$ cat src/rtl/round_phase_sequencer_if.sv
// Phase-block handshake and shared memory write bus for round_phase_sequencer.
// master = sequencer side, slave = phase blocks plus memory.
interface round_phase_sequencer_if #(
    parameter int NUM_PHASES = 4
);
    logic [NUM_PHASES-1:0]    phase_done;
    logic [NUM_PHASES-1:0]    phase_wr_en;
    logic [NUM_PHASES*11-1:0] phase_address;
    logic [NUM_PHASES*16-1:0] phase_data;
    logic [NUM_PHASES-1:0]    phase_en;
    logic [NUM_PHASES-1:0]    phase_start;
    logic                     mem_wr_en;
    logic [10:0]              mem_address;
    logic [15:0]              mem_data;

    modport master (
        input  phase_done, phase_wr_en, phase_address, phase_data,
        output phase_en, phase_start, mem_wr_en, mem_address, mem_data
    );

    modport slave (
        output phase_done, phase_wr_en, phase_address, phase_data,
        input  phase_en, phase_start, mem_wr_en, mem_address, mem_data
    );
endinterface

$ cat src/rtl/round_phase_sequencer.sv
// Per-round phase sequencer and owner of the shared memory write port.
// Optional WAIT watchdog enabled by defining ROUND_TIMEOUT_EN.
module round_phase_sequencer #(
    parameter int NUM_PHASES     = 4,
    parameter int PHASE_W        = 3,
    parameter int TIMEOUT_CYCLES = 1023
) (
    input  logic                  clock,
    input  logic                  nrst,
    input  logic                  round_start,
    round_phase_sequencer_if.master bus,
    output logic [PHASE_W-1:0]    cur_phase,
    output logic                  busy,
    output logic                  round_done,
    output logic [15:0]           round_count,
    output logic                  error
);

    typedef enum logic [2:0] {
        S_IDLE,
        S_ENABLE,
        S_START,
        S_WAIT,
        S_FINISH
    } state_t;

    localparam logic [PHASE_W-1:0] LAST = PHASE_W'(NUM_PHASES - 1);
    localparam logic [PHASE_W-1:0] ONE  = PHASE_W'(1);

    state_t                  r_state;
    state_t                  w_next;
    logic [PHASE_W-1:0]      r_idx;
    logic [PHASE_W-1:0]      w_next_idx;
    logic [NUM_PHASES-1:0]   r_phase_en;
    logic [NUM_PHASES-1:0]   r_phase_start;
    logic [NUM_PHASES-1:0]   w_next_hot;
    logic                    r_busy;
    logic                    r_round_done;
    logic [15:0]             r_round_count;
    logic                    w_done_act;
    logic                    w_wr_act;
    logic [10:0]             w_addr_act;
    logic [15:0]             w_data_act;
    logic                    w_mem_act;
    logic                    w_wait_exp;

    // Select the active phase's slice without a narrow-index part-select.
    always_comb begin
        w_done_act = 1'b0;
        w_wr_act   = 1'b0;
        w_addr_act = '0;
        w_data_act = '0;
        for (int i = 0; i < NUM_PHASES; i++) begin
            if (r_idx == PHASE_W'(i)) begin
                w_done_act = bus.phase_done[i];
                w_wr_act   = bus.phase_wr_en[i];
                w_addr_act = bus.phase_address[11*i +: 11];
                w_data_act = bus.phase_data[16*i +: 16];
            end
        end
    end

    always_comb begin
        w_next     = r_state;
        w_next_idx = r_idx;
        unique case (r_state)
            S_IDLE: begin
                if (round_start) begin
                    w_next     = S_ENABLE;
                    w_next_idx = '0;
                end
            end
            S_ENABLE: w_next = S_START;
            S_START:  w_next = S_WAIT;
            S_WAIT: begin
                if (w_done_act) begin
                    if (r_idx == LAST) begin
                        w_next = S_FINISH;
                    end else begin
                        w_next     = S_ENABLE;
                        w_next_idx = r_idx + ONE;
                    end
                end else if (w_wait_exp) begin
                    w_next     = S_IDLE;
                    w_next_idx = '0;
                end
            end
            S_FINISH: begin
                w_next     = S_IDLE;
                w_next_idx = '0;
            end
            default: begin
                w_next     = S_IDLE;
                w_next_idx = '0;
            end
        endcase
    end

    always_comb begin
        w_next_hot = '0;
        for (int i = 0; i < NUM_PHASES; i++) begin
            w_next_hot[i] = (w_next_idx == PHASE_W'(i));
        end
    end

    // Pulses are registered from the next state so they line up with it.
    always_ff @(posedge clock or negedge nrst) begin
        if (!nrst) begin
            r_state       <= S_IDLE;
            r_idx         <= '0;
            r_phase_en    <= '0;
            r_phase_start <= '0;
            r_busy        <= 1'b0;
            r_round_done  <= 1'b0;
            r_round_count <= '0;
        end else begin
            r_state       <= w_next;
            r_idx         <= w_next_idx;
            r_phase_en    <= (w_next == S_ENABLE) ? w_next_hot : '0;
            r_phase_start <= (w_next == S_START) ? w_next_hot : '0;
            r_busy        <= (w_next != S_IDLE);
            r_round_done  <= (r_state == S_FINISH);
            if (r_state == S_FINISH) begin
                r_round_count <= r_round_count + 16'd1;
            end
        end
    end

`ifdef ROUND_TIMEOUT_EN
    logic [15:0] r_wait_cnt;
    logic        r_error;
    logic        w_timeout;

    assign w_wait_exp = (r_wait_cnt == 16'(TIMEOUT_CYCLES - 1));
    assign w_timeout  = (r_state == S_WAIT) && !w_done_act && w_wait_exp;

    // Counter sits at zero outside WAIT, so it starts clean on every entry.
    always_ff @(posedge clock or negedge nrst) begin
        if (!nrst) begin
            r_wait_cnt <= '0;
            r_error    <= 1'b0;
        end else begin
            if (r_state == S_WAIT) begin
                r_wait_cnt <= r_wait_cnt + 16'd1;
            end else begin
                r_wait_cnt <= '0;
            end
            if (r_state == S_IDLE && round_start) begin
                r_error <= 1'b0;
            end else if (w_timeout) begin
                r_error <= 1'b1;
            end
        end
    end

    assign error = r_error;
`else
    assign w_wait_exp = 1'b0;
    assign error      = 1'b0;
`endif

    assign w_mem_act = (r_state == S_START) || (r_state == S_WAIT);

    assign bus.phase_en    = r_phase_en;
    assign bus.phase_start = r_phase_start;
    assign bus.mem_wr_en   = w_mem_act & w_wr_act;
    assign bus.mem_address = w_mem_act ? w_addr_act : '0;
    assign bus.mem_data    = w_mem_act ? w_data_act : '0;

    assign cur_phase   = r_idx;
    assign busy        = r_busy;
    assign round_done  = r_round_done;
    assign round_count = r_round_count;

endmodule

$ cat src/flat_wrapper.sv
// flat-port wrapper written by rule: the top's interface ports become plain ports
module round_phase_sequencer_flat 
#(
    parameter int NUM_PHASES     = 4,
    parameter int PHASE_W        = 3,
    parameter int TIMEOUT_CYCLES = 1023
)
  (clock, nrst, round_start, cur_phase, busy, round_done, round_count, error, bus_phase_done, bus_phase_wr_en, bus_phase_address, bus_phase_data, bus_phase_en, bus_phase_start, bus_mem_wr_en, bus_mem_address, bus_mem_data);
  round_phase_sequencer_if #(.NUM_PHASES(NUM_PHASES)) bus_i ();
  input  logic clock;
  input  logic nrst;
  input  logic round_start;
  output logic [PHASE_W-1:0] cur_phase;
  output logic busy;
  output logic round_done;
  output logic [15:0] round_count;
  output logic error;
  input wire logic [$bits(bus_i.phase_done)-1:0] bus_phase_done;
  input wire logic [$bits(bus_i.phase_wr_en)-1:0] bus_phase_wr_en;
  input wire logic [$bits(bus_i.phase_address)-1:0] bus_phase_address;
  input wire logic [$bits(bus_i.phase_data)-1:0] bus_phase_data;
  output wire logic [$bits(bus_i.phase_en)-1:0] bus_phase_en;
  output wire logic [$bits(bus_i.phase_start)-1:0] bus_phase_start;
  output wire logic [$bits(bus_i.mem_wr_en)-1:0] bus_mem_wr_en;
  output wire logic [$bits(bus_i.mem_address)-1:0] bus_mem_address;
  output wire logic [$bits(bus_i.mem_data)-1:0] bus_mem_data;
  assign bus_i.phase_done = bus_phase_done;
  assign bus_i.phase_wr_en = bus_phase_wr_en;
  assign bus_i.phase_address = bus_phase_address;
  assign bus_i.phase_data = bus_phase_data;
  assign bus_phase_en = bus_i.phase_en;
  assign bus_phase_start = bus_i.phase_start;
  assign bus_mem_wr_en = bus_i.mem_wr_en;
  assign bus_mem_address = bus_i.mem_address;
  assign bus_mem_data = bus_i.mem_data;
  round_phase_sequencer #(.NUM_PHASES(NUM_PHASES), .PHASE_W(PHASE_W), .TIMEOUT_CYCLES(TIMEOUT_CYCLES)) u_core (.clock(clock), .nrst(nrst), .round_start(round_start), .bus(bus_i), .cur_phase(cur_phase), .busy(busy), .round_done(round_done), .round_count(round_count), .error(error));
endmodule
$ cat config.mk
export PLATFORM = asap7
export DESIGN_NAME = round_phase_sequencer_flat
export DESIGN_NICKNAME = d
export VERILOG_FILES = /design/src/rtl/round_phase_sequencer_if.sv /design/src/rtl/round_phase_sequencer.sv /design/src/flat_wrapper.sv
export SDC_FILE = /design/constraint.sdc
export NUM_CORES = 1
export LEC_CHECK = 0
export BUFFER_PORTS_ARGS = -buffer_cell BUFx2_ASAP7_75t_R
export CAP_MARGIN = 30
export CORE_MARGIN = 1
export CORE_UTILIZATION = 35
export CORNER = BC
export CTS_CLUSTER_DIAMETER = 20
export DETAILED_ROUTE_END_ITERATION = 6
export GPL_TIMING_DRIVEN = 0
export PLACE_DENSITY = 0.68
export REMOVE_ABC_BUFFERS = 1
export SYNTH_ARGS = -nofsm -noshare
export SYNTH_HDL_FRONTEND = slang
export SYNTH_SLANG_ARGS = --single-unit
$ cat constraint.sdc
# times in ps, capacitances in fF
create_clock -name clock -period 320 [get_ports clock]
set_input_delay 64 -clock clock [delete_from_list [all_inputs] [get_ports clock]]
set_output_delay 64 -clock clock [all_outputs]
set_load 0.5 [all_outputs]
==> results of run 1 <==
==> per-stage QoR <==
step	power (mW)	hold WS (ps)	cell area, sq um	setup TNS, ps
after floorplan	0.6460	40.88	34.22	-567.8
after global placement	0.8707	41.71	49.08	-3026
after detailed placement	0.8727	43.46	49.08	-2925
after CTS	0.9960	41.61	50.48	0
after global routing	1.043	42.37	50.65	0
final	1.003	40.88	50.65	0
==> cells in the final DEF (no fill, tap or decap), types with 2 or more instances in the layout <==
cell type and instances:
AND4x1 4, OA21x2 32, DFFASRHQNx1 32, AND2x2 7, OR4x1 6, OA31x2 2, INVx3 3, TIEHIx1 32
BUFx6f 2, OR3x1 10, XNOR2x2 8, OA211x2 3, INVx1 32, OR5x1 2, AND3x1 3, OAI21x1 5
NOR2x1 4, NAND2x1 3, XNOR2x1 6, BUFx3 3, AO21x1 2, OR4x2 2, BUFx8 2, AO32x1 56
OR3x4 2, BUFx2 180, OR2x2 2, AND3x2 2
==> path summary, 6_finish.rpt <==
| check | endpoint | slack, ps | cells after the start |
|---|---|---|---|
| setup / recovery | bus_mem_address[10] | 8 | 6 |
| hold / removal | u_core.round_count[15]$_DFFE_PN0P_ | 41 | 1 |
| setup reg to reg | u_core.round_count[6]$_DFFE_PN0P_ | 114 | 4 |
| hold reg to reg | u_core.round_count[15]$_DFFE_PN0P_ | 43 | 2 |
| max in group asynchronous | u_core.cur_phase[2]$_DFF_PN0_ | 259 | 1 |
| min in group clock | u_core.round_count[15]$_DFFE_PN0P_ | 43 | 2 |
==> sequential cells by signal, indices dropped and copies added (netlist names) <==
| signal | cells |
|---|---|
| u_core.busy | 1 |
| u_core.bus.phase_start | 4 |
| u_core.bus.phase_en | 4 |
| u_core.round_count | 16 |
| u_core.round_done | 1 |
| u_core.r_state | 3 |
| u_core.cur_phase | 3 |
==> cells in the mapped netlist, drive strengths merged (2+ instances only) <==
master     instances  area (sq um)
OA31               2        0.4374
OR4                8        0.8456
OA211              3        0.3499
AND4               4        0.4082
AO21               2        0.1750
AND3               5        0.4374
XNOR2             14         2.333
NAND2              4        0.4082
AND2               8        0.6998
OR5                2        0.2333
OR3               13         1.239
INV               34         1.516
AO32              56         6.532
DFFASRHQN         32         12.13
OA21              32         3.266
OR2                3        0.2916
BUF               27         2.202
NOR2               4        0.3499
OAI21              5        0.5832
==> cell type report <==
| class | instances | area, sq um | area share [%] |
|---|---|---|---|
| clock inverter | 1 | 0.07290 | 0.1439 |
| tap | 72 | 2.100 | 4.145 |
| timing repair buffer | 181 | 13.43 | 26.51 |
| tie | 33 | 1.443 | 2.850 |
| clock buffer | 7 | 0.7144 | 1.410 |
| inverter | 34 | 1.545 | 3.051 |
| sequential | 32 | 12.13 | 23.95 |
| multi-input combinational | 168 | 19.22 | 37.94 |
==> power breakdown <==
| group | internal (mW) | switching, mW | total [mW] |
|---|---|---|---|
| sequential | 0.146 | 0.0295 | 0.176 |
| clock | 0.0506 | 0.0520 | 0.103 |
| combinational | 0.394 | 0.331 | 0.725 |
| total | 0.591 | 0.412 | 1.00 |
==> cell families (layout without fill, tap and decap cells) <==
family	count (synthesis)	after routing	share of synthesized area, %
xor+xnor	14	14	6.653
simple gates	52	52	14.47
buf+inv	61	223	10.60
compound gates	102	102	33.43
flops	32	32	34.59
other cells	2	33	0.2495
==> worst max-delay path, delay by kind of cell, from the launching register on <==
kind / cells / cell delay [ps]
compound gates: 2 / 48
buf+inv: 3 / 51
flops: 1 / 46
simple gates: 1 / 49
==> timing repair <==
action                     CTS  global route
setup buffers                4             2
setup endpoints to repair   29            16
gates resized for setup      5             0
==> routing by layer <==
metal	vias up	part of all wire [%]	track usage [%]
M1	1338	-	-
M2	1841	31	17.96
M3	365	43	16.90
M4	88	18	6.734
M5	0	7.7	4.377
M6	0	0	0
M7	-	0	0
==> flow_summary.toml, run 1 <==
[detailed_routing]
wl_m2_um = 353
m3_wirelength_um = 487
num_vias = 3632
wl_m4_um = 198
wl_per_cell_um = 2.134
drt-total-wl_mm = 1.127
dr.first_iter.drc_count = 109
viasPerCell = 6.879
dr.pass1.iters = 4
route.detailed.drc = 0
drtAntennaViolNets = 0

[floorplan]
start_util_pct = 36.31
chipWidth_um = 12.01
row_count = 36
die_h_um = 12.01
core-area_sq_um = 96.58
ioPinCount = 177
die_area_sq_um = 144.2

[clock_tree]
numCtsBuffers = 5
cts.reportedPaths.clkPinSlew_ps = 22
clock_latency_ps = 38
cts_tree = "done"
cts_buffer_depth = 2
cts_sinks = 32
ctsHoldBuffers = 0
root_buffer = "BUFx2"
htree_levels = 2

[setup_path]
end_kind = "output pin"
crit_path_max_fanout = 30
cp_cell_sequence = "BUFx6f -> INVx3 -> AND3x2 -> AO32x1 -> OA21x2 -> BUFx2"
critical_path_class = "flip-flop to output pin"
critical_path_arrival_ps = 248
slowest_delay_ps = 49
crit_path_start_kind = "flip-flop"
r2r-start = "u_core.r_state[0]$_DFF_PN0_"
critical_path_required_ps = 256
startpoint = "u_core.cur_phase[1]$_DFF_PN0_"
crit_slowest_cell = "AND3x2"

[grt]
grt_pass1_wl_mm = 1.750
grt_remaining_overflow = 0
grt_max_degree = 57
grt_pass1_vias = 3516
grtUsageTotal_pct = 9.248

[final_layout]
drive_above_1_share_pct = 56.36
final_cells = 528
area_growth_pct = 44.45
utilization_pct = 52.45
diodes = 0
fin_nets = 574
nFillCells = 513

[timing]
setup_ws_ps = 8.115
setup_viol = 0
period_share_pct = 97.46
hold_viol_final = 0
drv_slew = 0
grt_setup_unrepaired = "no"
finClkSkew_ps = 3.503
fin_crit_ps = 311.9
max_freq_mhz = 3206
slew_headroom_pct = 69.11
worstMarginPinSlew_ps = 98.84

[logic_synthesis]
seq_area_frac_synth_pct = 34.59
synth_area_sq_um = 35.07
yosysUniqueCellTypes = 33
yosys_warnings = 1
syn_inst = 263
synth_flop_cell = "DFFASRHQNx1"
async_flop_share_pct = 100.0
avgSynthCellArea_sq_um = 0.1333
ys_seq_elements = 32

[placed_design]
dp_hpwl_um = 857.1
gp_congestion = 0.6215
port-buffer-count = 175
dp.cells = 514
place_ws_ps = -107.5

[flow_run]
drv_cap = 0

[power_and_ir_drop]
power_density_nw_per_um2 = 19810
cellLeakagePower_nw = 26.21
vdd_ir_drop_max_v = 0.005952

[run_status]
outcome = "finished clean"

[worst_hold_path]
worstHoldPathType = "primary input to asynchronous set/reset pin"
(Power assumes the default switching activity.)
==> inputs of run 2 (changes only) <==
--- a/config.mk
+++ b/config.mk
@@ -7,13 +7,15 @@
 export LEC_CHECK = 0
 export BUFFER_PORTS_ARGS = -buffer_cell BUFx2_ASAP7_75t_R
 export CAP_MARGIN = 30
+export CELL_PAD_IN_SITES_DETAIL_PLACEMENT = 2
+export CELL_PAD_IN_SITES_GLOBAL_PLACEMENT = 2
 export CORE_MARGIN = 1
-export CORE_UTILIZATION = 35
+export CORE_UTILIZATION = 27
 export CORNER = BC
 export CTS_CLUSTER_DIAMETER = 20
 export DETAILED_ROUTE_END_ITERATION = 6
 export GPL_TIMING_DRIVEN = 0
-export PLACE_DENSITY = 0.68
+export PLACE_DENSITY_LB_ADDON = 0.1
 export REMOVE_ABC_BUFFERS = 1
 export SYNTH_ARGS = -nofsm -noshare
 export SYNTH_HDL_FRONTEND = slang
==> run 2 against run 1 <==
  * Non-clock buffer count increased by 3
  * Via count increased by 0.11%
  * Total power increased by 2.6%
  * Largest power group unchanged
  * Highest routed layer unchanged
==> flow_summary.toml, run 2 (same netlist as run 1, synthesis figures left out) <==
[run_status]
outcome = "finished clean"

[worst_hold_path]
worstHoldPathType = "primary input to asynchronous set/reset pin"

[floorplan]
row_count = 41
die_area_sq_um = 179.5
chipWidth_um = 13.40
ioPinCount = 177
core-area_sq_um = 125.5
start_util_pct = 27.93
die_h_um = 13.40

[clock_tree]
cts_sinks = 32
clock_latency_ps = 40
root_buffer = "BUFx4"
numCtsBuffers = 5
cts_tree = "done"
ctsHoldBuffers = 0
htree_levels = 2
cts.reportedPaths.clkPinSlew_ps = 15
cts_buffer_depth = 2

[setup_path]
worstRegToRegCells = 7
crit_path_max_fanout = 30
crit_path_start_kind = "flip-flop"
r2r_slack_ps = 99
r2r-start = "u_core.cur_phase[1]$_DFF_PN0_"
worstReg2RegEnd = "u_core.cur_phase[0]$_DFF_PN0_"
critical_path_arrival_ps = 238
critical_path_required_ps = 256
end_kind = "output pin"
critical_path_class = "flip-flop to output pin"

[final_layout]
final_common_cell = "BUFx2"
area_growth_pct = 45.95
largest_reg_flops = 16
mostFrequentLayoutCells = "BUFx2 (176), AO32x1 (56)"
fin_nets = 577
nFillCells = 862
multi_input_area_sq_um = 19.22
utilization_pct = 40.77
drive_above_1_share_pct = 56.55
seq_area_sq_um = 12.13
diodes = 0

[grt]
grt_remaining_overflow = 0
grt_max_degree = 57
grt_pass1_vias = 3722
grt_pass1_wl_mm = 1.984
grtUsageTotal_pct = 8.882

[detailed_routing]
dr.first_iter.drc_count = 108
wl_m4_um = 129
wl_m2_um = 444
num_vias = 3636
m3_wirelength_um = 597
drt-total-wl_mm = 1.341
wl_per_cell_um = 2.483
dr.pass1.iters = 3
route.detailed.drc = 0
drtAntennaViolNets = 0
viasPerCell = 6.733

[timing]
timing.hold.ws_ps = 34.75
max_freq_mhz = 3310
hold_viol_final = 0
finClkSkew_ps = 2.527
slew_headroom_pct = 63.75
grt_setup_unrepaired = "no"
drv_slew = 0
worstMarginPinSlew_ps = 116.0
period_share_pct = 94.40
fin_crit_ps = 302.1
setup_viol = 0

[power_and_ir_drop]
power_density_nw_per_um2 = 20120
cellLeakagePower_nw = 26.40
vdd_ir_drop_max_v = 0.003670

[placed_design]
dp_hpwl_mm = 1.016
gp_congestion = 0.5660
port-buffer-count = 175

[flow_run]
drv_cap = 0
[run 2: what timing repair did]
action                     CTS  global route
setup endpoints to repair   29            28
setup buffers                4             5
gates resized for setup      5             0
[run 2: stage by stage]
stage          power (mW)  area [sq um]  TNS, ps  cells  worst slack, ps
2_1_floorplan      0.6460         34.22   -567.8    267           -20.28
3_5_place_dp       0.8912         49.37    -3473    524           -125.1
3_3_place_gp       0.8867         49.37    -3459    524           -124.7
4_1_cts             1.022         50.74        0    535            3.426
6_report            1.030         51.18        0    540            17.92
5_1_grt             1.077         51.18        0    540            8.361
[run 2: cell type report]
cell class / instances / area share, %
Sequential cell: 32 / 23.70
Inverter: 34 / 3.020
Multi-Input combinational cell: 168 / 37.55
Tap cell: 82 / 4.672
Tie cell: 33 / 2.821
Timing Repair Buffer: 184 / 26.64
Clock buffer: 7 / 1.595
[run 2: worst max-delay path by stage]
stage                                   from            endpoint  slack [ps]  cells past startpoint
6_report       u_core.cur_phase[1]$_DFF_PN0_     bus_mem_data[9]          18                      5
5_1_grt        u_core.cur_phase[1]$_DFF_PN0_     bus_mem_data[9]           8                      5
4_1_cts        u_core.cur_phase[0]$_DFF_PN0_     bus_mem_data[0]           3                      5
3_5_place_dp   u_core.cur_phase[1]$_DFF_PN0_     bus_mem_data[8]        -125                      5
3_3_place_gp   u_core.cur_phase[1]$_DFF_PN0_     bus_mem_data[8]        -125                      5
2_1_floorplan  u_core.cur_phase[1]$_DFF_PN0_  bus_mem_address[0]         -20                      4
[run 2: where the power goes]
part	leakage (nW)	total, mW	switching (mW)	internal, mW
sequential	3.33	0.175	0.0279	0.147
combinational	22.4	0.744	0.342	0.402
clock	0.652	0.111	0.0489	0.0623
total	26.4	1.03	0.419	0.611
[run 2: per-layer routing]
metal  vias to the layer above  part of all wire, %  GRT usage [%]
M5                           0                   13          6.381
M7                           -                    0              0
M4                         141                  9.6          4.481
M2                        1871                   33          16.73
M1                        1342                    -              -
M3                         282                   45          16.58
M6                           0                    0              0
[run 2: critical path: stages (launching register included)]
cell and delay, ps:
DFFASRHQNx1 51, INVx3 27, AND3x2 51, AO32x1 29
OA21x2 16, BUFx2 14
==> inputs of run 3 (changes only) <==
==> constraint.sdc (replaced) <==
# times in ps, capacitances in fF
create_clock -name clock -period 355 [get_ports clock]
set_input_delay 71 -clock clock [delete_from_list [all_inputs] [get_ports clock]]
set_output_delay 71 -clock clock [all_outputs]
set_load 0.5 [all_outputs]
==> run 3 against run 2 <==
  * Register-to-register slack improved by 54 ps
  * Global-route usage decreased by 0.058 points
  * Total power is 11% lower
  * Critical path type unchanged
  * Combinational power shrank 13%
  * Critical path depth is 1 lower
  * Largest power group unchanged
  * Routed wire length decreased by 0.67%
==> flow_summary.toml, run 3 (same netlist as run 1, synthesis figures left out) <==
[setup_path]
crit_path_start_kind = "flip-flop"
crit_path_max_fanout = 56
worstRegToRegCells = 6
critical_path_arrival_ps = 267
r2r-start = "u_core.cur_phase[1]$_DFF_PN0_"
end_kind = "output pin"
critical_path_class = "flip-flop to output pin"
critical_path_required_ps = 284
startpoint = "u_core.cur_phase[0]$_DFF_PN0_"
slowest_delay_ps = 70
cp_cell_sequence = "AND2x2 -> AO32x1 -> OA21x2 -> BUFx2"
r2r_slack_ps = 153
crit_slowest_cell = "DFFASRHQNx1"
worstReg2RegEnd = "u_core.cur_phase[0]$_DFF_PN0_"

[grt]
grt_remaining_overflow = 0
grt_pass1_vias = 3700
grt_max_degree = 57
grt_pass1_wl_mm = 1.972
grtUsageTotal_pct = 8.824

[power_and_ir_drop]
power_density_nw_per_um2 = 17960
power_frac_comb_pct = 70.7
switching_share_pct = 40.90
p_int_mw = 0.5388
seqPwrFrac_pct = 18.3
vdd_ir_drop_max_v = 0.003177
switchingPower_mw = 0.3729
p_clk_share_pct = 11.0
cellLeakagePower_nw = 26.05

[detailed_routing]
drtAntennaViolNets = 0
wl_m2_um = 448
dr.max_layer_used = "M5"
viasPerCell = 6.797
num_vias = 3643
route.detailed.drc = 0
m3_wirelength_um = 587
drt-total-wl_mm = 1.332
wl_m4_um = 125
dr.pass1.iters = 4
wl_per_cell_um = 2.485
dr.first_iter.drc_count = 111

[final_layout]
fin_nets = 573
mostFrequentLayoutCells = "BUFx2 (176), AO32x1 (56)"
largest_reg_flops = 16
drive_above_1_share_pct = 56.17
diodes = 0
final_common_cell = "BUFx2"
area_growth_pct = 44.78
final_cell_area_sq_um = 50.77
utilization_pct = 40.44

[floorplan]
start_util_pct = 27.93
ioPinCount = 177
chipWidth_um = 13.40
row_count = 41
die_h_um = 13.40
die_area_sq_um = 179.5
core-area_sq_um = 125.5

[worst_hold_path]
worstHoldPathType = "primary input to asynchronous set/reset pin"

[timing]
slew_headroom_pct = 58.50
tns_ps = 0
period_share_pct = 95.11
max_freq_mhz = 2962
finClkSkew_ps = 2.631
fin_crit_ps = 337.6
timing.hold.ws_ps = 41.89
hold_viol_final = 0
worstMarginPinSlew_ps = 132.8
setup_ws_ps = 17.37
grt_setup_unrepaired = "no"
drv_slew = 0
setup_viol = 0

[clock_tree]
cts_sinks = 32
clock_latency_ps = 40
root_buffer = "BUFx4"
cts.reportedPaths.clkPinSlew_ps = 15
numCtsBuffers = 5
ctsHoldBuffers = 0
htree_levels = 2
cts_buffer_depth = 2
cts_tree = "done"

[placed_design]
place_area_sq_um = 49.37
dp_hpwl_mm = 1.016
gp_congestion = 0.5660
port-buffer-count = 175
place_ws_ps = -97.08

[flow_run]
drv_cap = 0

[run_status]
outcome = "finished clean"
==> run 3: stage by stage <==
| stage | cells | total power, mW |
|---|---|---|
| 2_1_floorplan | 267 | 0.5823 |
| 3_3_place_gp | 524 | 0.7993 |
| 3_5_place_dp | 524 | 0.8033 |
| 4_1_cts | 533 | 0.9156 |
| 5_1_grt | 536 | 0.9544 |
| 6_report | 536 | 0.9117 |
==> run 3: area by class of cell <==
cell class / instances / area (sq um)
timing repair buffer: 180 / 13.28
clock buffer: 7 / 0.8165
inverter: 34 / 1.545
fill: 861 / 74.77
tap: 82 / 2.391
tie: 33 / 1.443
multi-input combinational: 168 / 19.16
sequential: 32 / 12.13
==> run 3: critical path: cells and delay by family (launching register included) <==
family          cells  cell delay (ps)
flops               1               70
simple gates        1               70
buf+inv             1               15
compound gates      2               57
==> run 3: worst max-delay path by stage <==
stage / endpoint / slack (ps) / depth (start not counted)
final: bus_mem_data[9] / 17 / 4
after global routing: bus_mem_data[9] / 8 / 4
after CTS: bus_mem_data[8] / 6 / 5
after detailed placement: bus_mem_data[8] / -97 / 5
after global placement: bus_mem_data[8] / -97 / 5
after floorplan: bus_mem_address[0] / 8 / 4
==> run 3: power groups by stage <==
stage,clock network (mW),logic [mW],registers [mW]
2_1_floorplan,0,0.406,0.176
4_1_cts,0.103,0.640,0.172
3_5_place_dp,0,0.616,0.187
5_1_grt,0.107,0.678,0.169
3_3_place_gp,0,0.613,0.187
6_report,0.100,0.645,0.166
==> run 3: metal layers <==
layer  vias up  global-route usage [%]
M1        1334                       -
M4         147                   4.436
M2        1876                   16.71
M3         286                   16.38
M7           -                       0
M6           0                       0
M5           0                   6.381
==> run 3: timing repair <==
item	in CTS	in global routing
setup buffers	2	3
setup endpoints to repair	29	28
endpoints found under the hold margin	0	0
resized for setup	3	1
